--- config.mk ---
export PLATFORM = asap7
export DESIGN_NAME = timer_counter_flat
export DESIGN_NICKNAME = d
export VERILOG_FILES = /design/src/rtl/timer_counter_if.sv /design/src/rtl/timer_counter.sv /design/src/flat_wrapper.sv
export SDC_FILE = /design/constraint.sdc
export NUM_CORES = 1
export LEC_CHECK = 0
export BUFFER_PORTS_ARGS = -buffer_cell BUFx3_ASAP7_75t_R
export CORE_ASPECT_RATIO = 1.2
export CORE_MARGIN = 1
export CORE_UTILIZATION = 58
export CORNER = TC
export CTS_CLUSTER_DIAMETER = 8
export DETAILED_ROUTE_END_ITERATION = 16
export PLACE_DENSITY_LB_ADDON = 0.12
export SLEW_MARGIN = 20
export SYNTH_ARGS = -nofsm -noshare
export SYNTH_HDL_FRONTEND = slang
export SYNTH_SLANG_ARGS = --single-unit
--- constraint.sdc ---
# times in ps, capacitances in fF
create_clock -name pclk -period 520 [get_ports pclk]
set_input_delay 26 -clock pclk [delete_from_list [all_inputs] [get_ports pclk]]
set_output_delay 26 -clock pclk [all_outputs]
set_load 0.5 [all_outputs]
--- src/rtl/timer_counter_if.sv ---
// Control/status bundle between the timer register block (master) and the
// counting stage (slave).
interface timer_counter_if #(
   parameter int CNT_W = 8
);
   logic             load;
   logic             updw;
   logic             en;
   logic [1:0]       cks;
   logic [CNT_W-1:0] tdr;
   logic [CNT_W-1:0] tcnt;
   logic             ovf_trig;
   logic             udf_trig;

   modport master (
      output load, updw, en, cks, tdr,
      input  tcnt, ovf_trig, udf_trig
   );

   modport slave (
      input  load, updw, en, cks, tdr,
      output tcnt, ovf_trig, udf_trig
   );
endinterface

--- src/rtl/timer_counter.sv ---
// Counting stage of the 8-bit timer: prescaler, up/down counter, load-edge
// detection and single-cycle wrap triggers for the register block.
// DIV_W must be at least 4 so that every cks setting has a compare bit.
module timer_counter #(
   parameter int CNT_W = 8,
   parameter int DIV_W = 4
) (
   input  logic           pclk,
   input  logic           preset_n,
   timer_counter_if.slave tif
);

   logic             load_d;
   logic             ld_edge;
   logic [DIV_W-1:0] divider;
   logic [DIV_W-1:0] div_mask;
   logic             tick;
   logic             cnt_max;
   logic             cnt_min;
   logic [CNT_W-1:0] tcnt;
   logic             ovf_trig;
   logic             udf_trig;

   assign ld_edge  = tif.load & ~load_d;
   // mask selects divider bits [cks:0]; all selected bits set means tick
   assign div_mask = (DIV_W'(2) << tif.cks) - DIV_W'(1);
   assign tick     = tif.en & ((divider & div_mask) == div_mask);
   assign cnt_max  = (tcnt == {CNT_W{1'b1}});
   assign cnt_min  = (tcnt == {CNT_W{1'b0}});

   // registered copy of load for rising-edge detection
   always_ff @(posedge pclk or negedge preset_n) begin
      if (!preset_n) load_d <= 1'b0;
      else           load_d <= tif.load;
   end

   // free-running prescaler; held clear while disabled, restarted by a load
   always_ff @(posedge pclk or negedge preset_n) begin
      if (!preset_n)                divider <= '0;
      else if (!tif.en || ld_edge)  divider <= '0;
      else                          divider <= divider + DIV_W'(1);
   end

   // counter: load edge wins over any tick in the same cycle
   always_ff @(posedge pclk or negedge preset_n) begin
      if (!preset_n)      tcnt <= '0;
      else if (ld_edge)   tcnt <= tif.tdr;
      else if (tick) begin
         if (!tif.updw)   tcnt <= tcnt + CNT_W'(1);
         else             tcnt <= tcnt - CNT_W'(1);
      end
   end

   // wrap triggers land on the same edge as the wrapped count value
   always_ff @(posedge pclk or negedge preset_n) begin
      if (!preset_n) begin
         ovf_trig <= 1'b0;
         udf_trig <= 1'b0;
      end else begin
         ovf_trig <= tick & ~ld_edge & ~tif.updw & cnt_max;
         udf_trig <= tick & ~ld_edge &  tif.updw & cnt_min;
      end
   end

   assign tif.tcnt     = tcnt;
   assign tif.ovf_trig = ovf_trig;
   assign tif.udf_trig = udf_trig;

endmodule

--- src/flat_wrapper.sv ---
// flat-port wrapper written by rule: the top's interface ports become plain ports
module timer_counter_flat 
#(
   parameter int CNT_W = 8,
   parameter int DIV_W = 4
)
  (pclk, preset_n, tif_load, tif_updw, tif_en, tif_cks, tif_tdr, tif_tcnt, tif_ovf_trig, tif_udf_trig);
  timer_counter_if #(.CNT_W(CNT_W)) tif_i ();
  input  logic pclk;
  input  logic preset_n;
  input wire logic [$bits(tif_i.load)-1:0] tif_load;
  input wire logic [$bits(tif_i.updw)-1:0] tif_updw;
  input wire logic [$bits(tif_i.en)-1:0] tif_en;
  input wire logic [$bits(tif_i.cks)-1:0] tif_cks;
  input wire logic [$bits(tif_i.tdr)-1:0] tif_tdr;
  output wire logic [$bits(tif_i.tcnt)-1:0] tif_tcnt;
  output wire logic [$bits(tif_i.ovf_trig)-1:0] tif_ovf_trig;
  output wire logic [$bits(tif_i.udf_trig)-1:0] tif_udf_trig;
  assign tif_i.load = tif_load;
  assign tif_i.updw = tif_updw;
  assign tif_i.en = tif_en;
  assign tif_i.cks = tif_cks;
  assign tif_i.tdr = tif_tdr;
  assign tif_tcnt = tif_i.tcnt;
  assign tif_ovf_trig = tif_i.ovf_trig;
  assign tif_udf_trig = tif_i.udf_trig;
  timer_counter #(.CNT_W(CNT_W), .DIV_W(DIV_W)) u_core (.pclk(pclk), .preset_n(preset_n), .tif(tif_i));
endmodule
Word-level counts from Yosys, hierarchy flattened. Cells that the tools add are included.

Logic and storage cells: 31. Register bits after elaboration: 15.

Reductions and logical operators: 4. Muxes and demuxes: 4. Add/sub/neg operators: 4. Bitwise logic cells: 11. Equal/unequal tests: 2. Shift operators: 1.

Operators with widths (count): 8-bit 2-to-1 mux (3); 8-bit by 1-bit adder with 8-bit output, second input constant (1); 8-bit equality test, second input constant (1); 8-bit zero test (1); 8-bit by 1-bit subtractor with 8-bit output, second input constant (1); 1-bit bitwise AND (7); 4-bit by 1-bit adder with 4-bit output, second input constant (1); 4-bit bitwise AND (1); 4-bit equality test (1); 4-bit 2-to-1 mux (1); 2-bit by 2-bit left shift with 4-bit output, first input constant (1); 4-bit by 2-bit subtractor with 4-bit output, second input constant (1); 1-bit inverter (3); 2-bit nonzero test (1); 1-bit zero test (1); 1-bit logical OR (1).

Depth between registers and ports, before layout. Gate-level depths: netlist of the first run.

Word-level depth: 8. Mapped depth: 7. Mapped depth without buffers: 7.

Least setup slack after synthesis of the first run. Ideal clock, no wire load.

Path kind: reg2reg. Start point: register u_core.tcnt[0] (netlist: u_core.tif.tcnt[0]). End point: register u_core.tcnt[4] (netlist: u_core.tif.tcnt[4]). Library setup time: 19.1 ps. Slack: 237.7 ps. Data arrival time: 263.2 ps. Buffers on the path: 0. Period minus slack after synthesis: 282.3 ps. Stages on the path, launching flop included: 8. Cells stage by stage: DFFASRHQNx1 -> INVx1 -> FAx1 -> AND4x1 -> AOI21x1 -> OR3x1 -> XNOR2x2 -> AO21x1.

Cells in the longest elaborated chain, start to end: 4.

RTL lines: start, declared (RTL line timer_counter.sv:20) `logic [CNT_W-1:0] tcnt;`; start signal, assigned (RTL line timer_counter.sv:47) `else if (ld_edge) tcnt <= tif.tdr;`; start signal, assigned (RTL line timer_counter.sv:49) `if (!tif.updw) tcnt <= tcnt + CNT_W'(1);`; start signal, assigned (RTL line timer_counter.sv:50) `else tcnt <= tcnt - CNT_W'(1);`; 8-bit by 1-bit adder with 8-bit output / 8-bit by 1-bit subtractor with 8-bit output (equally long branches) (RTL line timer_counter.sv:49, timer_counter.sv:50); 8-bit 2-to-1 mux (*) (RTL line timer_counter.sv:49); 8-bit 2-to-1 mux (*) (RTL line timer_counter.sv:48) `else if (tick) begin`; 8-bit 2-to-1 mux (*) (RTL line timer_counter.sv:47).

Every way passes the cells marked *; elsewhere a longest branch is shown, timed or not. The select of a mux whose other input is x is not followed. A chain may end at the register's enable or synchronous reset.

Worst setup path after layout of the first run.
Start point: register u_core.tcnt[0] (netlist: u_core.tif.tcnt[0]). End point: register u_core.tcnt[6] (netlist: u_core.tif.tcnt[6]).

The elaborated chain is that of the path after synthesis.

==> results.py, run 1 <==
metrics = {
    "pwr": {
        "swShare_pct": 35.7,
        "p_total_mw": 0.0829,
        "p_per_area_nw_per_um2": 4530,
        "p_leak_nw": 12.3,
        "clkPwrFrac_pct": 22.8,
        "power.internal_mw": 0.0533,
        "seqPwrFrac_pct": 41.2,
        "ir_worst_vdd_mv": 1.74,
        "p_comb_share_pct": 36.0,
        "p_sw_mw": 0.0296,
    },
    "clocking": {
        "post_cts_resized": 0,
        "htree_levels": 1,
        "clk_latency_ps": 43,
        "tritoncts": "built",
        "cts_inserted_buffers": 3,
        "clockBufferDepth": 2,
        "cts_sinks": 15,
        "cts_root_buf": "BUFx2",
        "clk_pin_slew_ps": 28,
    },
    "run_status": {
        "status": "completed",
    },
    "hold_path": {
        "hold_depth": 2,
        "min-delay-start": "tif_load",
        "min_to": "u_core.load_d",
        "min_path_type": "in2reg",
    },
    "timing": {
        "slew_violations": 0,
        "max_slew_margin_pct": 71.5,
        "hold_violations": 0,
        "worst_slew_pin_slew_ps": 91.2,
        "fin_crit_ps": 299,
        "fin_ws_ps": 221,
        "timing.hold.ws_ps": 2.71,
        "finalCritPeriodShare_pct": 57.5,
        "fmax_mhz": 3350,
        "setup_viol": 0,
        "finalSetupTns_ps": 0,
        "fin_worst_skew_ps": 3.57,
        "rsz0062_at_grt": "false",
    },
    "flow_run": {
        "maxCapViolations": 0,
    },
    "synthesis": {
        "async_reset_ff_share_pct": 100,
        "ys_seq_area_share_pct": 39.9,
        "synth_top_area_share_pct": 39.9,
        "synth_cells": 102,
        "synth-seq-cells": 15,
        "synthTopCellsByCount": "DFFASRHQNx1 (15), AND3x1 (14), INVx1 (13)",
        "yosysMostFrequentCell": "DFFASRHQNx1",
        "synth_area_leaders": "DFFASRHQNx1 (40%), AND3x1 (8.6%), XNOR2x2 (4.5%), AO21x1 (4.3%), INVx1 (4.0%)",
        "yosysWarnings": 1,
        "netlist_area_um2": 14.2,
        "synth.distinct_cells": 32,
        "ys.flop_type": "DFFASRHQNx1",
        "synth_top_cell_by_area": "DFFASRHQNx1",
        "synth.avg_cell_area_um2": 0.140,
    },
    "critical_path": {
        "r2r_end": "u_core.tif.tcnt[6]",
        "r2r_slack_ps": 221,
        "worst-endpoint-arrival_ps": 328,
        "crit_path_top_delay_cell": "DFFASRHQNx1",
        "max_stage_delay_ps": 80,
        "required_ps": 549,
        "path_max_fanout": 6,
        "path_class": "reg2reg",
        "cp-end-kind": "flip-flop",
        "cp-start-kind": "flip-flop",
        "reg2reg_depth": 6,
        "worstPathCellList": "INVx1 > FAx1 > NOR3x1 > AO32x1 > XNOR2x2 > AO221x1",
        "r2r_start": "u_core.tif.tcnt[0]",
    },
    "global_routing": {
        "grt_use_total_pct": 6.93,
        "grt_pass1_vias": 1018,
        "grt_max_degree": 16,
        "grt_overflow": 0,
        "grt_pass1_wl_um": 444,
    },
    "die": {
        "start_util_pct": 62.0,
        "dieWidth_um": 6.52,
        "row_count": 19,
        "core_um2": 23.0,
        "fp.dieH_um": 7.43,
        "num_io_pins": 25,
        "dieArea_um2": 48.5,
    },
    "placement": {
        "port_buffers": 24,
        "hpwl_um": 198,
        "gp_congestion": 0.507,
        "post-place-ws_ps": 223,
    },
    "routing": {
        "drt.antenna.violating_nets": 0,
        "routed_wl_um": 262,
        "viasPerCell": 5.80,
        "dr.first_iter.drc_count": 45,
        "vias": 1062,
        "drc": 0,
        "wl_per_cell_um": 1.43,
        "drtPass1Iterations": 3,
    },
    "finish": {
        "areaGrowthSynthToFinish_pct": 28.6,
        "antenna_cells": 0,
        "layout-drive-gt1-share_pct": 36.6,
        "layout.nets": 162,
    },
}
-- metrics by stage --
step	utilization, %	instances	cell area [um2]
finish	79.6	183	18.3
global route	79.6	183	18.3
CTS	79.6	183	18.3
detailed placement	76.8	174	17.7
global placement	76.8	174	17.7
floorplan	-	116	14.9
-- critical path, delay by kind of cell, from the launching register on --
family,cells,cell delay (ps)
buf+inv,1,26
compound gates,2,64
flops,1,80
fa+ha+maj,1,49
xor+xnor,1,29
simple gates,1,37
-- area by class of cell --
type                            count  area, um2
Sequential cell                    15       5.69
Multi-Input combinational cell     68       7.48
Clock buffer                        4      0.292
Inverter                           14      0.627
Tap cell                           38       1.11
Fill cell                         115       4.68
Timing Repair Buffer               29       2.46
Tie cell                           15      0.656
-- sequential cells by signal, indices dropped and copies added (netlist names) --
signal / flops
u_core.tif.udf_trig: 1
u_core.tif.ovf_trig: 1
u_core.divider: 4
u_core.tif.tcnt: 8
u_core.load_d: 1
-- cell families (layout without fill, tap and decap cells) --
| kind of cell | Yosys count | after routing | share of synthesized area, % |
|---|---|---|---|
| compound gates | 17 | 17 | 13.2 |
| other cells | 1 | 15 | 0.307 |
| fa+ha+maj | 1 | 1 | 1.43 |
| flops | 15 | 15 | 39.9 |
| xor+xnor | 10 | 10 | 11.6 |
| simple gates | 40 | 40 | 26.3 |
| buf+inv | 18 | 47 | 7.27 |
-- metal layers --
metal / track usage (%) / part of all wire, % / up-vias / routed length [um]
M1: - / - / 415 / -
M7: 0 / 0 / - / 0
M6: 0 / 0 / 0 / 0
M3: 13.7 / 50 / 74 / 131
M5: 2.47 / 3.8 / 0 / 10
M2: 15.2 / 34 / 559 / 89
M4: 2.61 / 11 / 14 / 29
-- power by group through the flow --
stage	registers [mW]	clock network (mW)	logic, mW
after floorplan	0.0327	0	0.0229
after global placement	0.0348	0	0.0289
after detailed placement	0.0349	0	0.0290
after CTS	0.0341	0.0190	0.0298
after global routing	0.0346	0.0202	0.0313
final	0.0342	0.0189	0.0299
-- worst max path at each step --
stage | slack, ps | startpoint | endpoint
floorplan | 238 | u_core.tif.tcnt[0] | u_core.tif.tcnt[4]
global placement | 227 | u_core.tif.tcnt[0] | u_core.tif.tcnt[4]
detailed placement | 223 | u_core.tif.tcnt[0] | u_core.tif.tcnt[6]
CTS | 222 | u_core.tif.tcnt[0] | u_core.tif.tcnt[4]
global route | 210 | u_core.tif.tcnt[0] | u_core.tif.tcnt[4]
finish | 221 | u_core.tif.tcnt[0] | u_core.tif.tcnt[6]
-- what timing repair did --
action	CTS	global route
setup buffers	0	0
hold buffers	5	0
endpoints found under the hold margin	21	0
-- layout by cell type, fill, tap and decap left out, drive strengths merged --
cell	n
TIEHI	15
OR3	5
AND3	14
XNOR2	7
FA	1
AO21	8
OAI21	1
OA21	1
OR4	3
OA211	1
NOR3	1
AND4	6
AOI21	1
INV	14
BUF	33
DFFASRHQN	15
AND2	3
AO221	4
AO32	1
OR2	2
NAND2	2
XOR2	3
NOR2	4
Power figures use the tool's default switching activity.
==> run 2, diff against run 1 <==
CORE_UTILIZATION = 49   (was 58)
clock period = 250 ps   (was 520 ps; I/O delays follow)
==> results.py, run 2 (synthesized netlist as in run 1, its figures left out) <==
metrics = {
    "placement": {
        "dp.cells": 194,
        "hpwl_um": 237,
        "place_area_um2": 19.2,
        "port_buffers": 24,
        "gp_congestion": 0.505,
    },
    "hold_path": {
        "hold_depth": 3,
        "min_path_type": "in2reg",
    },
    "routing": {
        "dr.max_layer_used": "M5",
        "vias": 1192,
        "wl_m4_um": 30,
        "drtPass1Iterations": 4,
        "dr.first_iter.drc_count": 34,
        "drt.antenna.violating_nets": 0,
        "wl_per_cell_um": 1.39,
        "m2Wirelength_um": 102,
        "routed_wl_um": 302,
        "drc": 0,
        "dr_wl_m3_um": 164,
        "viasPerCell": 5.49,
    },
    "global_routing": {
        "grt_max_degree": 16,
        "grt_pass1_vias": 1177,
        "grt_pass1_wl_um": 510,
        "grt_use_total_pct": 7.23,
        "grt_overflow": 0,
    },
    "finish": {
        "layout_common_cells": "BUFx3 (44), BUFx2 (18), DFFASRHQNx1 (15), TIEHIx1 (15), AND3x1 (14)",
        "postLayoutCellArea_um2": 21.1,
        "largest_register_ffs": 8,
        "top_register": "u_core.tif.tcnt",
        "final_common_cell": "BUFx3",
        "layout-drive-gt1-share_pct": 48.0,
        "reg.largest.list": "u_core.tif.tcnt (8), u_core.divider (4)",
        "areaGrowthSynthToFinish_pct": 47.8,
        "antenna_cells": 0,
        "layout.nets": 192,
        "stdcell_count": 217,
    },
    "critical_path": {
        "critical_path_depth": 8,
        "path_class": "reg2reg",
        "max_stage_delay_ps": 67,
        "critical-path-top-delay-family": "flip-flops",
        "crit_buf_inv": 2,
        "crit_path_top_delay_cell": "DFFASRHQNx1",
        "worst-endpoint-arrival_ps": 299,
        "required_ps": 279,
        "cp-end-kind": "flip-flop",
        "path_max_fanout": 4,
        "cp-start-kind": "flip-flop",
        "reg2reg_depth": 8,
        "worstPathCellList": "INVx2 > FAx1 > BUFx3 > AND4x1 > AOI21x1 > OR3x1 > XNOR2x2 > AO21x1",
    },
    "clocking": {
        "tritoncts": "built",
        "clockBufferDepth": 2,
        "clk_pin_slew_ps": 27,
        "clk_latency_ps": 44,
        "post_cts_resized": 0,
        "htree_levels": 1,
        "cts_sinks": 15,
        "cts_inserted_buffers": 3,
        "cts_root_buf": "BUFx2",
    },
    "run_status": {
        "status": "complete, but fails checks",
        "violations": "negative setup slack",
    },
    "timing": {
        "setup_viol": 4,
        "worst_slew_pin_slew_ps": 66.8,
        "fin_crit_ps": 270,
        "max_slew_margin_pct": 79.1,
        "fin_ws_ps": -20.1,
        "hold_violations": 0,
        "finalCritPeriodShare_pct": 108,
        "fin_worst_skew_ps": 4.87,
        "slew_violations": 0,
        "fmax_mhz": 3700,
        "rsz0062_at_grt": "true",
    },
    "die": {
        "core_um2": 27.6,
        "row_count": 21,
        "num_io_pins": 25,
        "start_util_pct": 51.7,
        "dieWidth_um": 6.92,
        "dieArea_um2": 54.7,
        "fp.dieH_um": 7.91,
    },
    "pwr": {
        "p_total_mw": 0.206,
        "p_per_area_nw_per_um2": 9760,
        "ir_worst_vdd_mv": 4.77,
        "p_leak_nw": 15.7,
    },
    "flow_run": {
        "maxCapViolations": 0,
    },
}
[run 2: repair_timing]
| action | 4_1_cts | 5_1_grt |
|---|---|---|
| pin swaps | 5 | 7 |
| endpoints found under the setup margin | 5 | 5 |
| endpoints found under the hold margin | 28 | 8 |
| setup buffers | 2 | 2 |
| hold buffers | 14 | 1 |
[run 2: worst register-to-register path: cells and delay by family, from the launching register on]
family / cells / stage delay (ps)
compound gates: 2 / 29
simple gates: 2 / 64
xor+xnor: 1 / 29
flops: 1 / 67
buf+inv: 2 / 43
fa+ha+maj: 1 / 25
[run 2: worst paths after layout]
kind	slack, ps	start	to
max in group asynchronous	212	preset_n	u_core.tif.tcnt[4]
min in group asynchronous	15	preset_n	u_core.divider[2]
max	-20	u_core.tif.tcnt[1]	u_core.tif.tcnt[4]
min reg2reg	62	u_core.tif.tcnt[7]	u_core.tif.udf_trig
min	3	tif_tdr[1]	u_core.tif.tcnt[1]
max reg2reg	-20	u_core.tif.tcnt[1]	u_core.tif.tcnt[4]
[run 2: final cells by class]
cell class / count / area (um2)
multi-input cells: 68 / 7.48
repair buffers: 59 / 4.94
flip-flops and latches: 15 / 5.69
tie cells: 15 / 0.656
well taps: 42 / 1.22
inverters: 14 / 0.642
fillers: 155 / 6.50
clock buffers: 4 / 0.423
[run 2: metal layers]
| metal | vias to the layer above | global-route usage (%) |
|---|---|---|
| M1 | 475 | - |
| M2 | 636 | 14.0 |
| M3 | 71 | 16.8 |
| M4 | 10 | 2.84 |
| M5 | 0 | 1.29 |
| M6 | 0 | 0 |
| M7 | - | 0 |
[run 2: per-stage QoR]
| step | setup slack [ps] | hold slack [ps] | TNS (ps) | utilization, % |
|---|---|---|---|---|
| after CTS | -19.9 | 0.193 | -31.1 | 75.5 |
| after global placement | -14.9 | 15.4 | -28.8 | 69.6 |
| final | -20.1 | 3.25 | -34.4 | 76.4 |
| after floorplan | -28.3 | -8.66 | -65.0 | - |
| after global routing | -26.7 | 1.93 | -64.9 | 76.4 |
| after detailed placement | -21.9 | 15.2 | -42.5 | 69.6 |
[run 2: where the power goes]
| part | switching [mW] | leakage, nW | internal (mW) |
|---|---|---|---|
| clock network | 0.0235 | 0.512 | 0.0291 |
| registers | 0.00603 | 2.42 | 0.0591 |
| logic | 0.0371 | 12.8 | 0.0508 |
==> run 3, diff against run 2 <==
CELL_PAD_IN_SITES_DETAIL_PLACEMENT = 0   (was default)
CELL_PAD_IN_SITES_GLOBAL_PLACEMENT = 1   (was default)
CORE_UTILIZATION = 38   (was 49)
CTS_CLUSTER_SIZE = 12   (was default)
clock period = 230 ps   (was 250 ps; I/O delays follow)
==> results.py, run 3 (synthesized netlist as in run 1, its figures left out) <==
metrics = {
    "timing": {
        "fin_worst_skew_ps": 3.52,
        "rsz0062_at_grt": "true",
        "hold_violations": 0,
        "finalSetupTns_ps": -179,
        "max_slew_margin_pct": 78.8,
        "slew_violations": 0,
        "fin_crit_ps": 267,
        "fin_ws_ps": -37.1,
        "setup_viol": 9,
        "finalCritPeriodShare_pct": 116,
        "fmax_mhz": 3740,
        "worst_slew_pin_slew_ps": 67.8,
    },
    "finish": {
        "final_common_cell": "BUFx3",
        "layout-drive-gt1-share_pct": 50.3,
        "fillers": 205,
        "areaGrowthSynthToFinish_pct": 54.3,
        "stdcell_count": 229,
        "largest_register_ffs": 8,
        "layout_common_cells": "BUFx3 (45), BUFx2 (19), DFFASRHQNx1 (15), TIEHIx1 (15), AND3x1 (14)",
        "postLayoutCoreUtil_pct": 61.0,
        "layout.nets": 198,
        "antenna_cells": 0,
        "top_register": "u_core.tif.tcnt",
        "reg.largest.list": "u_core.tif.tcnt (8), u_core.divider (4)",
    },
    "run_status": {
        "violations": "negative setup slack",
        "status": "complete, but fails checks",
    },
    "placement": {
        "hpwl_um": 233,
        "port_buffers": 24,
        "gp_congestion": 0.496,
        "dp.cells": 202,
    },
    "routing": {
        "drtPass1Iterations": 3,
        "dr.first_iter.drc_count": 46,
        "drc": 0,
        "routed_wl_um": 308,
        "dr.max_layer_used": "M5",
        "dr_wl_m3_um": 153,
        "wl_per_cell_um": 1.34,
        "vias": 1224,
        "m2Wirelength_um": 114,
        "drt.antenna.violating_nets": 0,
        "wl_m4_um": 29,
        "viasPerCell": 5.34,
    },
    "clocking": {
        "clockBufferDepth": 2,
        "clk_latency_ps": 44,
        "tritoncts": "built",
        "cts_sinks": 15,
        "htree_levels": 1,
        "cts_root_buf": "BUFx2",
        "clk_pin_slew_ps": 29,
        "cts_inserted_buffers": 3,
    },
    "global_routing": {
        "grt_use_total_pct": 5.91,
        "grt_pass1_wl_um": 509,
        "grt_max_degree": 16,
        "grt_overflow": 0,
        "grt_pass1_vias": 1153,
    },
    "pwr": {
        "p_total_mw": 0.235,
        "ir_worst_vdd_mv": 4.03,
        "p_leak_nw": 16.9,
        "p_per_area_nw_per_um2": 10700,
    },
    "critical_path": {
        "worstPathCellList": "INVx2 > FAx1 > BUFx3 > AND3x1 > AO32x1 > XNOR2x2 > AO221x1",
        "crit_path_top_delay_cell": "DFFASRHQNx1",
        "cp-end-kind": "flip-flop",
        "r2r_start": "u_core.tif.tcnt[0]",
        "startpoint": "u_core.tif.tcnt[0]",
        "worst-endpoint-arrival_ps": 309,
        "crit_buf_inv": 2,
        "max_stage_delay_ps": 67,
        "path_max_fanout": 3,
        "path_class": "reg2reg",
        "cp-start-kind": "flip-flop",
        "critical-path-top-delay-family": "flip-flops",
        "required_ps": 272,
    },
    "die": {
        "start_util_pct": 39.5,
        "core_um2": 36.0,
        "row_count": 24,
        "fp.dieH_um": 8.71,
        "dieArea_um2": 66.1,
        "num_io_pins": 25,
        "dieWidth_um": 7.59,
    },
    "flow_run": {
        "maxCapViolations": 0,
    },
    "hold_path": {
        "min-delay-start": "tif_load",
        "min_path_type": "in2reg",
    },
}
## run 3: cell count changes in the layout (fill, tap and decap cells not counted)
| cell | before | now |
|---|---|---|
| BUFx2 | 18 | 19 |
| BUFx3 | 44 | 45 |
| BUFx6f | 0 | 4 |
| INVx1 | 12 | 11 |
| INVx2 | 2 | 3 |
## run 3: timing repair
action	in CTS	in global routing
endpoints found under the hold margin	28	1
setup buffers	7	1
hold buffers	15	1
gates resized for setup	1	1
setup endpoints to repair	9	10
pin swaps	11	7
## run 3: worst paths after layout
kind	end	slack, ps	depth (start not counted)
max in group asynchronous	u_core.tif.tcnt[0]	195	4
worst max-delay path	u_core.tif.tcnt[6]	-37	7
worst max register to register	u_core.tif.tcnt[6]	-37	7
worst min-delay path	u_core.load_d	4	3
min in group asynchronous	u_core.tif.tcnt[6]	13	4
worst min register to register	u_core.tif.udf_trig	62	1
## run 3: cell type report
cell class	instances	area, um2	share of cell area (%)
Inverter	14	0.656	2.98
Tie cell	15	0.656	2.98
Timing Repair Buffer	65	5.69	25.9
Clock buffer	4	0.423	1.92
Sequential cell	15	5.69	25.9
Multi-Input combinational cell	68	7.48	34.0
Tap cell	48	1.40	6.37
## run 3: stage by stage
stage	hold slack, ps	worst slack (ps)	instance area (um2)
finish	3.96	-37.1	22.0
global placement	14.7	-35.0	19.7
floorplan	-9.66	-48.3	14.9
CTS	0.363	-36.0	21.8
detailed placement	14.8	-41.2	19.7
global route	1.57	-43.4	22.0
## run 3: worst register-to-register path, stage by stage (launching register included)
cell,delay (ps)
DFFASRHQNx1,67
INVx2,15
FAx1,39
BUFx3,31
AND3x1,24
AO32x1,26
XNOR2x2,35
AO221x1,27
## run 3: layer usage
metal / global-route usage [%] / vias to the layer above
M1: - / 487
M2: 13.0 / 669
M3: 11.5 / 57
M4: 2.18 / 11
M5: 2.12 / 0
M6: 0 / 0
M7: 0 / -
## run 3: where the power goes
part / total, mW / internal [mW] / switching (mW)
clock: 0.0588 / 0.0316 / 0.0272
combinational: 0.106 / 0.0629 / 0.0429
sequential: 0.0700 / 0.0642 / 0.00583
